==> config.mk <==
export PLATFORM = asap7
export DESIGN_NAME = uart_verici_kuyrugu
export DESIGN_NICKNAME = d
export VERILOG_FILES = /design/src/rtl/uart_verici_kuyrugu.sv
export SDC_FILE = /design/constraint.sdc
export NUM_CORES = 1
export LEC_CHECK = 0
export ABC_AREA = 0
export BUFFER_PORTS_ARGS = -buffer_cell BUFx2_ASAP7_75t_R
export CAP_MARGIN = 10
export CORE_MARGIN = 2
export CORE_UTILIZATION = 62
export CORNER = TC
export DETAILED_ROUTE_END_ITERATION = 8
export GPL_TIMING_DRIVEN = 0
export PLACE_DENSITY = 0.82
export SYNTH_ARGS = -nofsm -noshare
export SYNTH_HDL_FRONTEND = slang
export SYNTH_SLANG_ARGS = --single-unit
==> constraint.sdc <==
# times in ps, capacitances in fF
create_clock -name clk_i -period 644 [get_ports clk_i]
set_input_delay 64.4 -clock clk_i [delete_from_list [all_inputs] [get_ports clk_i]]
set_output_delay 64.4 -clock clk_i [all_outputs]
set_load 5 [all_outputs]
==> src/rtl/uart_verici_kuyrugu.sv <==
// rtl/uart_verici_kuyrugu.sv - show-ahead transmit FIFO feeding the UART transmitter
module uart_verici_kuyrugu #(
  parameter int VERI_BIT  = 8,
  parameter int DERINLIK  = 16,
  parameter int ADRES_BIT = 4
) (
  input  logic                 clk_i,
  input  logic                 rstn_i,
  input  logic                 temizle_i,
  input  logic                 yaz_gecerli_i,
  input  logic [VERI_BIT-1:0]  yaz_veri_i,
  output logic                 yaz_hazir_o,
  output logic                 oku_gecerli_o,
  output logic [VERI_BIT-1:0]  oku_veri_o,
  input  logic                 oku_tuket_i,
  output logic                 bos_o,
  output logic                 dolu_o,
  output logic [ADRES_BIT:0]   doluluk_o,
  input  logic [ADRES_BIT:0]   esik_i,
  output logic                 esik_kesme_o,
  output logic                 tasma_o,
  output logic                 alt_tasma_o
);

  logic [VERI_BIT-1:0] bellek [DERINLIK];

  logic [ADRES_BIT:0] wr_ptr_q, wr_ptr_d;
  logic [ADRES_BIT:0] rd_ptr_q, rd_ptr_d;
  logic               tasma_q, tasma_d;
  logic               alt_tasma_q, alt_tasma_d;
  logic               esik_kesme_q, esik_kesme_d;
  logic               yaz_kabul, oku_kabul;
  logic [ADRES_BIT:0] doluluk_sonraki;

  assign bos_o  = (wr_ptr_q == rd_ptr_q);
  assign dolu_o = (wr_ptr_q[ADRES_BIT] != rd_ptr_q[ADRES_BIT]) &&
                  (wr_ptr_q[ADRES_BIT-1:0] == rd_ptr_q[ADRES_BIT-1:0]);
  assign doluluk_o     = wr_ptr_q - rd_ptr_q;
  assign yaz_hazir_o   = !dolu_o;
  assign oku_gecerli_o = !bos_o;
  assign oku_veri_o    = bellek[rd_ptr_q[ADRES_BIT-1:0]];
  assign tasma_o       = tasma_q;
  assign alt_tasma_o   = alt_tasma_q;
  assign esik_kesme_o  = esik_kesme_q;

  // Flush wins over both sides; acceptance uses the pre-edge full/empty state.
  assign yaz_kabul = yaz_gecerli_i && !dolu_o && !temizle_i;
  assign oku_kabul = oku_tuket_i && !bos_o && !temizle_i;

  always_comb begin
    wr_ptr_d     = wr_ptr_q + {{ADRES_BIT{1'b0}}, yaz_kabul};
    rd_ptr_d     = rd_ptr_q + {{ADRES_BIT{1'b0}}, oku_kabul};
    tasma_d      = tasma_q || (yaz_gecerli_i && dolu_o);
    alt_tasma_d  = alt_tasma_q || (oku_tuket_i && bos_o);
    if (temizle_i) begin
      rd_ptr_d    = wr_ptr_q;
      tasma_d     = 1'b0;
      alt_tasma_d = 1'b0;
    end
    doluluk_sonraki = wr_ptr_d - rd_ptr_d;
    esik_kesme_d    = (doluluk_sonraki <= esik_i);
  end

  always_ff @(posedge clk_i or negedge rstn_i) begin
    if (!rstn_i) begin
      wr_ptr_q     <= '0;
      rd_ptr_q     <= '0;
      tasma_q      <= 1'b0;
      alt_tasma_q  <= 1'b0;
      esik_kesme_q <= 1'b0;
    end else begin
      wr_ptr_q     <= wr_ptr_d;
      rd_ptr_q     <= rd_ptr_d;
      tasma_q      <= tasma_d;
      alt_tasma_q  <= alt_tasma_d;
      esik_kesme_q <= esik_kesme_d;
    end
  end

  // Storage has no reset; emptiness is tracked by the pointers alone.
  always_ff @(posedge clk_i) begin
    if (yaz_kabul) begin
      bellek[wr_ptr_q[ADRES_BIT-1:0]] <= yaz_veri_i;
    end
  end

endmodule

Word level (Yosys, flattened, before mapping):

Memories as Yosys holds them, arrays and structs flattened.
Index checks and enable logic that the tools add are counted.

* multiplexer cells: 5
* reduce and logical (&&, ||, !) cells: 12
* add/subtract/negate cells: 4
* eq/ne operators: 3
* order comparisons: 1

Operators with widths (count)
* 5-bit by 1-bit adder with 5-bit output: 2
* 5-bit subtractor: 2
* 1-bit logical AND: 7
* 5-bit equality test: 1
* 5-bit <= comparator: 1
* 5-bit 2-to-1 mux: 1
* 4-bit equality test: 1
* 1-bit 2-to-1 mux: 4
* 1-bit zero test: 3
* 1-bit logical OR: 2
* 1-bit inequality test: 1

* output and inout port bits: 20
* register bits: 13
* memories kept: 1
* RAM bits: 128
* input port bits: 18
* word-level logic and storage cells: 31

Memories
* bellek: depth 16, width 8, read ports 1, clocked after memory_dff 0, wr ports 1, line 25 `logic [VERI_BIT-1:0] bellek [DERINLIK];`

Logic depth before layout (Yosys ltp):

Gate-level depths: netlist (run 1).

* depth after elaboration: 8
* depth in mapped cells: 16
* gate-level depth less buffers: 14

Least setup slack after synthesis (run 1):

No wires, ideal clock.

* path kind: reg2reg
* from: register wr_ptr_q[1]
* to: register esik_kesme_q, in the netlist esik_kesme_o
* library setup time: 18.9 ps
* path buffers: 0
* setup slack: 121.6 ps
* data required time: 625.1 ps
* period minus slack after synthesis: 522.4 ps
* cell stages (with the launch flop): 14
* arrival: 503.6 ps
* path through: DFFASRHQNx1 -> XNOR2x2 -> AND5x2 -> OR3x1 -> XNOR2x2 -> AO21x1 -> FAx1 -> INVx1 -> FAx1 -> OA211x2 -> AO21x1 -> AOI211x1 -> MAJx2 -> MAJx2

* word-level cells in the longest chain between the ends: 8
* elaborated cells between the ends (all ways): 14
* those cells by class: add/sub (3); order compare (1); eq/ne (2); mux (1); reduce/logical (7)

RTL lines
* start, declared: line 27 `logic [ADRES_BIT:0] wr_ptr_q, wr_ptr_d;`
* start signal, assigned: line 72 `wr_ptr_q <= wr_ptr_d;`
* 5-bit equality test: line 35 `assign bos_o = (wr_ptr_q == rd_ptr_q);`
* via bos_o: line 16 `output logic bos_o,`
* 1-bit zero test: line 48 `assign oku_kabul = oku_tuket_i && !bos_o && !temizle_i;`
* 1-bit logical AND (2 in series): line 48
* 5-bit by 1-bit adder with 5-bit output: line 52 `rd_ptr_d = rd_ptr_q + {{ADRES_BIT{1'b0}}, oku_kabul};`
* 5-bit 2-to-1 mux: line 55 `if (temizle_i) begin`
* via rd_ptr_d[1]: line 28 `logic [ADRES_BIT:0] rd_ptr_q, rd_ptr_d;`
* 5-bit subtractor: line 60 `doluluk_sonraki = wr_ptr_d - rd_ptr_d;`
* 5-bit <= comparator: line 61 `esik_kesme_d = (doluluk_sonraki <= esik_i);`
* via esik_kesme_d: line 31 `logic esik_kesme_q, esik_kesme_d;`
* end signal, assigned: line 76 `esik_kesme_q <= esik_kesme_d;`
* end, declared: line 31

The timed path passes the listed nets, and every way through them passes these cells.

Worst setup path after layout (run 1):

* from: register wr_ptr_q[1]
* to: register esik_kesme_q, in the netlist esik_kesme_o

* word-level cells in the longest chain between the ends: 8
* elaborated cells between the ends (all ways): 14
* those cells by class: add/sub (3); order compare (1); eq/ne (2); mux (1); reduce/logical (7)

RTL lines
* 4-bit equality test: line 37 `(wr_ptr_q[ADRES_BIT-1:0] == rd_ptr_q[ADRES_BIT-1:0]);`
* 1-bit logical AND: line 36 `assign dolu_o = (wr_ptr_q[ADRES_BIT] != rd_ptr_q[ADRES_BIT]) &&`
* 1-bit zero test: line 47 `assign yaz_kabul = yaz_gecerli_i && !dolu_o && !temizle_i;`
* 1-bit logical AND (2 in series): line 47
* 5-bit by 1-bit adder with 5-bit output (*): line 51 `wr_ptr_d = wr_ptr_q + {{ADRES_BIT{1'b0}}, yaz_kabul};`
* via wr_ptr_d[1]: line 27
* 5-bit subtractor (*): line 60
* 5-bit <= comparator (*): line 61
* via esik_kesme_d: line 31

The timed path passes the listed nets; every way through them passes the cells marked *.

==> results of run 1 <==
-- critical path, stage by stage, from the launching register on --
cell and delay [ps]:
DFFASRHQNx1 94, XOR2x2 45, OR5x1 50, BUFx6f 24
AND2x2 22, XNOR2x2 29, INVx1 14, FAx1 26
INVx1 22, FAx1 79, OA211x2 47, AO21x1 24
AOI211x1 18, MAJx2 27, MAJx2 23
-- metrics by stage --
stage | std cells | setup slack [ps]
finish | 1017 | 82.05
CTS | 1016 | 90.34
detailed placement | 982 | 94.20
global placement | 982 | 101.8
global route | 1017 | 63.72
floorplan | 851 | 121.6
-- kinds of logic (layout without fill, tap and decap cells) --
group	Yosys count	count (layout)
flops	141	141
xor+xnor	22	22
buf+inv	150	222
fa+ha+maj	10	10
compound gates	278	278
simple gates	237	237
other cells	1	13
-- worst max path at each step --
stage                     start  slack (ps)  depth (start not counted)      endpoint
finish              wr_ptr_q[1]          82                         14  esik_kesme_o
global route        wr_ptr_q[1]          64                         14  esik_kesme_o
CTS                 wr_ptr_q[1]          90                         14  esik_kesme_o
detailed placement  wr_ptr_q[1]          94                         14  esik_kesme_o
global placement    wr_ptr_q[1]         102                         14  esik_kesme_o
floorplan           wr_ptr_q[1]         122                         13  esik_kesme_o
-- flip-flops by register name (all words and copies together) (netlist names) --
name,cells
alt_tasma_o,1
bellek,128
esik_kesme_o,1
rd_ptr_q,5
tasma_o,1
wr_ptr_q,5
-- area by class of cell --
| cell class | count | area (µm²) |
|---|---|---|
| repair buffers | 40 | 2.916 |
| fillers | 806 | 45.72 |
| well taps | 94 | 2.741 |
| clock inverters | 8 | 1.298 |
| multi-input cells | 547 | 54.60 |
| plain buffers | 60 | 4.549 |
| tie cells | 13 | 0.5686 |
| inverters | 90 | 3.980 |
| flip-flops and latches | 141 | 42.25 |
| clock buffers | 24 | 5.832 |
-- power by group through the flow --
stage / logic, µW / clock network (µW) / registers [µW]
after floorplan: 793 / 0 / 578
after global placement: 911 / 0 / 587
after detailed placement: 923 / 0 / 589
after CTS: 928 / 319 / 581
after global routing: 969 / 328 / 588
final: 935 / 320 / 581
-- metal layers --
metal / vias up / global-route usage / share of wire
M4: 61 / 0.03252 / 0.13
M6: 0 / 0 / 0
M3: 547 / 0.2217 / 0.51
M1: 2899 / - / -
M2: 4216 / 0.2232 / 0.33
M7: - / 0 / 0
M5: 0 / 0.02298 / 0.026
-- placed cells by master, fill, tap and decap left out, types with 3 or more instances in the layout --
master and n:
NAND2x1 129, DFFHQNx1 128, AO21x1 106, OA21x2 104
BUFx2 97, INVx1 88, OA211x2 59, NOR2x1 49
OR3x1 20, BUFx10 17, AND2x2 14, AND3x1 13
DFFASRHQNx1 13, TIEHIx1 13, XNOR2x2 12, MAJx2 6
XNOR2x1 5, XOR2x2 5, BUFx24 5, FAx1 4
AND4x1 3, INVx6 3
==> summary.md, run 1 <==
| Metric | Value |
|---|---|
| Vias | 7,723 |
| Rows | 47 |
| Post-CTS Resized | 0 |
| Gate count of the mapped netlist | 839 |
| Antenna Cells | 0 |
| Yosys top cell area share | 0.3540 |
| WP data arrival | 632 ps |
| Fin util | 0.7220 |
| Final Hold Vio Count | 0 |
| Final Critical Period | 562.0 ps |
| First-pass GRT wire length | 3730 µm |
| Post-CTS Setup Inserts | 0 |
| TritonRoute pass-1 iters | 4 |
| Adder-cell area share of the yosys netlist | 0.01521 |
| H-tree depth | 4 |
| Clock Skew | 4.997 ps |
| Sequential area share after synthesis | 0.4008 |
| DR WL M3 | 1257 µm |
| Cell Area, Synth | 105.4 µm² |
| Total track usage | 0.1036 |
| Starting Density | 0.6410 |
| Sink Count | 141 |
| Fin crit share | 0.8726 |
| M2 WL | 821 µm |
| M4 WL | 312 µm |
| FF-to-FF End | esik_kesme_o |
| Die width | 17.04 µm |
| Critical Path Source Type | flip-flop |
| Initial drt markers | 222 |
| Max Root-Sink Buffers | 2 |
| Net count reported at finish | 932 |
| Hold buffers post-CTS | 2 |
| Worst R2R Setup Slack | 82 ps |
| Most common cell in the synthesized netlist | NAND2x1 |
| Vias in the first global route | 7,100 |
| WL/cell | 2.416 µm |
| Final Max Tran Viols | 0 |
| Synth area leader | DFFHQNx1 |
| Netlist cell types | 38 |
| Switching share of total power | 0.3619 |
| Max Clock Freq | 1780 MHz |
| I/O Pins | 38 |
| Internal power | 1172 µW |
| PnR Total Power | 1836 µW |
| Max-cap violations | 0 |
| Yosys Warn Count | 1 |
| Required time of the critical path | 714 ps |
| Comb power frac | 0.509 |
| Area fraction in compound gates after synthesis | 0.2680 |
| Layout Area Growth over Synthesis | 12.63% |
| Die height | 17.04 µm |
| Port bufs | 37 |
| Worst Hold Class | primary input to async pin |
| Worst slew pin tran | 89.07 ps |
| DP Area | 111.4 µm² |
| Final setup TNS | 0 ps |
| Pwr/cell area | 15,460 nW/µm² |
| Crit path max fanout | 9 |
| Status | finished, final reports clean |
| Routability cong. | 0.6097 |
| Critical Path End Type | flip-flop |
| DPL Wire Length | 1763 µm |
| RSZ-0062 raised after global routing | no |
| Synth top area cells | DFFHQNx1, NAND2x1, OA21x2, AO21x1, OA211x2 |
| Grt total ovfl | 0 |
| Synth Area per Inst | 0.1257 µm² |
| Max_slew headroom | 0.7216 |
| Design Area, Final | 118.7 µm² |
| Top FF cell, synth | DFFHQNx1 |
| Root Buffer Master | BUFx4 |
| R2R cell count | 14 |
| DRC violations left | 0 |
| Routed wire length | 2457 µm |
| Combinational family with the most area after synthesis | compound AO/OA/AOI/OAI gates |
| Core area | 164.5 µm² |
| Die area | 290.4 µm² |
| Post-synthesis xor/xnor area fraction | 0.03416 |
| CTS tree | built |
| Pin count of the biggest net entering global routing | 17 |
| Drt via density | 7.594 |
| Leak pwr | 0.09758 µW |
| Clock latency on the worst-skew pair | 85 ps |
| CTS buffer count | 17 |
| Fraction of layout cells with a size suffix above 1 | 0.3694 |
| Top post-synthesis cells by count | NAND2x1, DFFHQNx1, AO21x1, OA21x2, INVx1 |
| Routed Antenna Nets | 0 |
| Clock share of power | 0.174 |
| Switching Power | 664.6 µW |
| Worst r2r src | wr_ptr_q[1] |
| Ys async rst share | 0.09220 |
| #FFs+latches synth | 141 |
| VDD IR max | 0.003767 V |
| Critical setup path kind | flip-flop to flip-flop |
| Final Hold Slack | 12.89 ps |
| Reg clk slew, reported paths | 16 ps |
| Sequential fraction of design power | 0.316 |
| Final setup viols | 0 |
| Simple-gate share of the synthesized area | 0.2005 |
No activity file was read; power rests on OpenSTA's default activity.
==> inputs of run 2 (changes only) <==
--- a/config.mk
+++ b/config.mk
@@ -14,5 +14,5 @@
 export DETAILED_ROUTE_END_ITERATION = 8
 export GPL_TIMING_DRIVEN = 0
-export PLACE_DENSITY = 0.82
+export PLACE_DENSITY = 0.78
 export SYNTH_ARGS = -nofsm -noshare
 export SYNTH_HDL_FRONTEND = slang
==> constraint.sdc (replaced) <==
# times in ps, capacitances in fF
create_clock -name clk_i -period 644 [get_ports clk_i]
set_input_delay 193.2 -clock clk_i [delete_from_list [all_inputs] [get_ports clk_i]]
set_output_delay 193.2 -clock clk_i [all_outputs]
set_load 5 [all_outputs]
==> summary.md, run 2 (synthesis results as in run 1) <==
| Metric | Value |
|---|---|
| Die width | 17.04 µm (unchanged) |
| Vias in the first global route | 7,007 (was 7,100) |
| Grt total ovfl | 0 (unchanged) |
| DP Area | 111.4 µm² (unchanged) |
| H-tree depth | 4 (unchanged) |
| Crit path max fanout | 10 (was 9) |
| Routed Antenna Nets | 0 (unchanged) |
| Pwr/cell area | 15,360 nW/µm² (was 15,460 nW/µm²) |
| Fin crit share | 0.9781 (was 0.8726) |
| DPL Wire Length | 1762 µm (was 1763 µm) |
| Final Max Tran Viols | 0 (unchanged) |
| Clock Skew | 6.327 ps (was 4.997 ps) |
| Max reg flops | 128 (unchanged) |
| Commonest non-fill, non-tap cells in the layout | NAND2x1, DFFHQNx1, AO21x1 (unchanged) |
| Leak pwr | 0.09729 µW (was 0.09758 µW) |
| RSZ-0062 raised after global routing | no (unchanged) |
| Final setup viols | 0 (unchanged) |
| Starting Density | 0.6410 (unchanged) |
| Die height | 17.04 µm (unchanged) |
| CTS buffer count | 17 (unchanged) |
| Drt via density | 7.645 (was 7.594) |
| Hold buffers post-CTS | 0 (was 2) |
| Final Hold Slack | 66.55 ps (was 12.89 ps) |
| Critical setup path kind | flip-flop to output pin (was flip-flop to flip-flop) |
| Max Root-Sink Buffers | 2 (unchanged) |
| TritonRoute pass-1 iters | 4 (unchanged) |
| Final Hold Vio Count | 0 (unchanged) |
| Comb power frac | 0.513 (was 0.509) |
| I/O Pins | 38 (unchanged) |
| CTS tree | built (unchanged) |
| Routed wire length | 2456 µm (was 2457 µm) |
| Sequential fraction of design power | 0.317 (was 0.316) |
| DR WL M3 | 1237 µm (was 1257 µm) |
| M4 WL | 308 µm (was 312 µm) |
| Status | finished, final reports clean (unchanged) |
| Initial drt markers | 261 (was 222) |
| Layout Area Growth over Synthesis | 13.17% (was 12.63%) |
| Number of fill cells | 831 (was 806) |
| Sink Count | 141 (unchanged) |
| Rows | 47 (unchanged) |
| Critical Path End Type | output pin (was flip-flop) |
| WP data arrival | 437 ps (was 632 ps) |
| Vias | 7,767 (was 7,723) |
| DRC violations left | 0 (unchanged) |
| Worst slew pin tran | 90.07 ps (was 89.07 ps) |
| Hold path cells | 2 |
| R2R cell count | 14 (unchanged) |
| Port bufs | 37 (unchanged) |
| VDD IR max | 0.004262 V (was 0.003767 V) |
| Top Metal Used | M5 (unchanged) |
| Design Area, Final | 119.3 µm² (was 118.7 µm²) |
| Max_slew headroom | 0.7185 (was 0.7216) |
| Internal power | 1161 µW (was 1172 µW) |
| WL/cell | 2.417 µm (was 2.416 µm) |
| Core area | 164.5 µm² (unchanged) |
| Root Buffer Master | BUFx4 (unchanged) |
| Worst Hold Class | flip-flop to flip-flop (was primary input to async pin) |
| Fraction of layout cells with a size suffix above 1 | 0.3698 (was 0.3694) |
| Final Critical Period | 629.9 ps (was 562.0 ps) |
| Switching share of total power | 0.3664 (was 0.3619) |
| Most common cell after layout, fill and taps aside | NAND2x1 (unchanged) |
| Max Clock Freq | 1588 MHz (was 1780 MHz) |
| Max-cap violations | 0 (unchanged) |
| Switching Power | 671.3 µW (was 664.6 µW) |
| Clock share of power | 0.170 (was 0.174) |
| First-pass GRT wire length | 3673 µm (was 3730 µm) |
| Required time of the critical path | 451 ps (was 714 ps) |
| Critical Path Source Type | flip-flop (unchanged) |
| Clock latency on the worst-skew pair | 85 ps (about the same) |
| Antenna Cells | 0 (unchanged) |
| Net count reported at finish | 931 (was 932) |
| Routability cong. | 0.6186 (was 0.6097) |
| Total track usage | 0.1027 (was 0.1036) |
| Die area | 290.4 µm² (unchanged) |
| Reg clk slew, reported paths | 17 ps (was 16 ps) |
| Pin count of the biggest net entering global routing | 17 (unchanged) |
| M2 WL | 840 µm (was 821 µm) |
## run 2: cell types whose count changed in the layout (fill, tap and decap cells not counted), sizes merged
cell	previous run	this run
CKINVDC	2	6
BUF	124	121
INV	96	94
## run 2: area by class of cell
type,instances,area [µm²],area share
Buffer,60,4.578,0.03837
Clock buffer,22,5.322,0.04460
Clock inverter,10,2.377,0.01992
Inverter,90,3.995,0.03348
Multi-Input combinational cell,547,54.60,0.4577
Sequential cell,141,42.25,0.3541
Tap cell,94,2.741,0.02297
Tie cell,13,0.5686,0.004766
Timing Repair Buffer,39,2.872,0.02407
## run 2: path summary, 6_finish.rpt
check / slack (ps) / from / endpoint
max in group asynchronous: 508 / rstn_i / wr_ptr_q[4]
max reg2reg: 66 / rd_ptr_q[0] / esik_kesme_o
min in group asynchronous: 110 / rstn_i / wr_ptr_q[1]
min: 67 / bellek[13][6] / bellek[13][6]
max: 14 / rd_ptr_q[0] / oku_veri_o[7]
min reg2reg: 67 / bellek[13][6] / bellek[13][6]
## run 2: timing repair
| item | 4_1_cts | 5_1_grt |
|---|---|---|
| endpoints found under the setup margin | 0 | 9 |
| setup buffers | 0 | 2 |
| resized for setup | 0 | 3 |
## run 2: stage by stage
step                setup TNS [ps]    util  setup WS [ps]  instances  power, µW
finish                           0  0.7254          14.11       1016       1832
global route                     0  0.7254          2.738       1016       1878
floorplan                        0       -          64.22        851       1371
detailed placement          -10.17  0.6773         -10.17        982       1513
CTS                              0  0.7241          2.827       1014       1822
global placement                 0  0.6773          2.724        982       1501
## run 2: power groups by stage
stage	sequential (µW)	clock, µW	combinational [µW]
after CTS	581	312	929
final	580	311	941
after global placement	588	0	914
after floorplan	578	0	793
after detailed placement	589	0	924
after global routing	587	320	971
## run 2: metal layers
metal	global-route usage	vias up
M7	0	-
M3	0.2156	548
M5	0.02481	0
M2	0.2239	4250
M4	0.03266	75
M6	0	0
M1	-	2894
## run 2: worst max-delay path, cell delays in order (launching register included)
cell         delay (ps)
DFFASRHQNx1          80
BUFx2                48
BUFx3                41
NAND2x1              13
OA211x2              39
OR3x1                33
OA211x2              37
AO21x1               25
BUFx2                29
==> inputs of run 3 (changes only) <==
CORE_ASPECT_RATIO = 0.75   (was unset)
==> summary.md, run 3 (synthesis results as in run 1) <==
| Metric | Value |
|---|---|
| Fin crit share | 0.9672 (was 0.9781) |
| Crit path max fanout | 10 (unchanged) |
| Die height | 15.29 µm (was 17.04 µm) |
| WL/cell | 2.377 µm (was 2.417 µm) |
| Layout Area Growth over Synthesis | 10.26% (was 13.17%) |
| Clock Skew | 5.786 ps (was 6.327 ps) |
| Final setup TNS | 0 ps (unchanged) |
| Cells along the critical path | BUFx2 > INVx2 > BUFx2 > FAx1 > MAJx2 > MAJx2 > XNOR2x2 > BUFx2 (was BUFx2 > BUFx3 > NAND2x1 > OA211x2 > OR3x1 > OA211x2 > AO21x1 > BUFx2) |
| CTS tree | built (unchanged) |
| Rows | 41 (was 47) |
| Vias in the first global route | 7,010 (was 7,007) |
| Fraction of layout cells with a size suffix above 1 | 0.3709 (was 0.3698) |
| CP delay by family, top | buffers and inverters (unchanged) |
| Critical Path End Type | output pin (unchanged) |
| DRC violations left | 0 (unchanged) |
| CTS buffer count | 17 (unchanged) |
| Worst Hold Class | flip-flop to flip-flop (unchanged) |
| Required time of the critical path | 451 ps (about the same) |
| Status | finished, final reports clean (unchanged) |
| Clock latency on the worst-skew pair | 85 ps (about the same) |
| CP bufs+invs | 4 (was 3) |
| Hold path cells | 2 (unchanged) |
| Most common cell after layout, fill and taps aside | NAND2x1 (unchanged) |
| Number of fill cells | 890 (was 831) |
| Critical Path Source Type | flip-flop (unchanged) |
| Dpl cells | 970 (was 982) |
| Core area | 165.6 µm² (was 164.5 µm²) |
| Sink Count | 141 (unchanged) |
| Max Clock Freq | 1605 MHz (was 1588 MHz) |
| Max-cap violations | 0 (unchanged) |
| WP data arrival | 430 ps (was 437 ps) |
| Hold buffers post-CTS | 0 (unchanged) |
| Total track usage | 0.09923 (was 0.1027) |
| Most common cell on crit path | BUFx2 |
| Max reg flops | 128 (unchanged) |
| Leak pwr | 0.09461 µW (was 0.09729 µW) |
| Root Buffer Master | BUFx4 (unchanged) |
| Grt total ovfl | 0 (unchanged) |
| Pwr/cell area | 15,180 nW/µm² (was 15,360 nW/µm²) |
| RSZ-0062 raised after global routing | no (unchanged) |
| Initial drt markers | 190 (was 261) |
| TritonRoute pass-1 iters | 4 (unchanged) |
| Critical path depth | 8 (unchanged) |
| Commonest non-fill, non-tap cells in the layout | NAND2x1, DFFHQNx1, AO21x1 (unchanged) |
| VDD IR max | 0.007006 V (was 0.004262 V) |
| Net count reported at finish | 931 (unchanged) |
| Multi-input logic area | 54.60 µm² (unchanged) |
| Pin count of the biggest net entering global routing | 17 (unchanged) |
| Die width | 19.06 µm (was 17.04 µm) |
| I/O Pins | 38 (unchanged) |
| Critical setup path kind | flip-flop to output pin (unchanged) |
| Worst hold start | bellek[13][6] (unchanged) |
| Drt via density | 7.715 (was 7.645) |
| Routability cong. | 0.5951 (was 0.6186) |
| DPL Wire Length | 1769 µm (was 1762 µm) |
| First-pass GRT wire length | 3663 µm (was 3673 µm) |
| Worst r2r src | rd_ptr_q[0] (unchanged) |
| Final Hold Vio Count | 0 (unchanged) |
| Die area | 291.4 µm² (was 290.4 µm²) |
| Slowest stage delay, CP | 67 ps (was 80 ps) |
| Critical path origin | rd_ptr_q[1] (was rd_ptr_q[0]) |
| PnR Total Power | 1764 µW (was 1832 µW) |
| Starting Density | 0.6367 (was 0.6410) |
| Final Max Tran Viols | 0 (unchanged) |
| Worst slew pin tran | 85.75 ps (was 90.07 ps) |
| Sequential standard cell area | 42.25 µm² (unchanged) |
| R2R cell count | 17 (was 14) |
| CP max-delay cell | DFFASRHQNx1 (unchanged) |
| Cell Count, Final, Fillers Out | 1,004 (was 1,016) |
| Max_slew headroom | 0.7320 (was 0.7185) |
| H-tree depth | 4 (unchanged) |
| Final Critical Period | 622.9 ps (was 629.9 ps) |
| Routed wire length | 2387 µm (was 2456 µm) |
| Reg clk slew, reported paths | 15 ps (was 17 ps) |
| Port bufs | 37 (unchanged) |
| Max Root-Sink Buffers | 2 (unchanged) |
| Vias | 7,746 (was 7,767) |
| Routed Antenna Nets | 0 (unchanged) |
| Antenna Cells | 0 (unchanged) |
| Final setup viols | 0 (unchanged) |
## run 3: routing by layer
layer / global-route usage / share of wire / wire (µm) / up-vias
M4: 0.03043 / 0.13 / 319 / 61
M6: 0 / 0 / 0 / 0
M7: 0 / 0 / 0 / -
M5: 0.02094 / 0.024 / 58 / 0
M3: 0.2009 / 0.48 / 1153 / 562
M1: - / - / - / 2896
M2: 0.2301 / 0.36 / 855 / 4227
## run 3: power by group
group	leakage, µW	switching, µW	internal (µW)
clock network	0.00707	106	141
logic	0.0564	456	483
registers	0.0312	89.4	489
## run 3: per-stage QoR
step	setup WS, ps	hold WS, ps	area (µm²)	util
global placement	16.57	64.97	111.0	0.6706
finish	21.13	66.15	116.2	0.7020
detailed placement	6.370	65.18	111.0	0.6706
floorplan	64.22	63.64	106.0	-
global route	8.385	68.21	116.2	0.7020
CTS	5.346	65.93	116.0	0.7008
## run 3: final cells by class
type,instances,share of cell area
timing repair buffer,39,0.02471
clock buffer,24,0.03713
clock inverter,8,0.005895
inverter,90,0.03449
sequential,141,0.3635
buffer,60,0.03913
multi-input combinational,547,0.4697
tap,82,0.02057
tie,13,0.004892
## run 3: worst min-delay path, cell delays in order (launching register included)
cell	delay (ps)
DFFHQNx1	48
INVx1	10
AO21x1	21
## run 3: path summary, 6_finish.rpt
check | end | slack (ps)
min | bellek[13][6] | 66
min in group asynchronous | esik_kesme_o | 111
max reg2reg | esik_kesme_o | 81
min reg2reg | bellek[13][6] | 66
max | doluluk_o[4] | 21
max in group asynchronous | wr_ptr_q[4] | 507
## run 3: what timing repair did
item                       4_1_cts  5_1_grt
gates resized for setup          0        2
setup buffers                    0        2
setup endpoints to repair        0        9
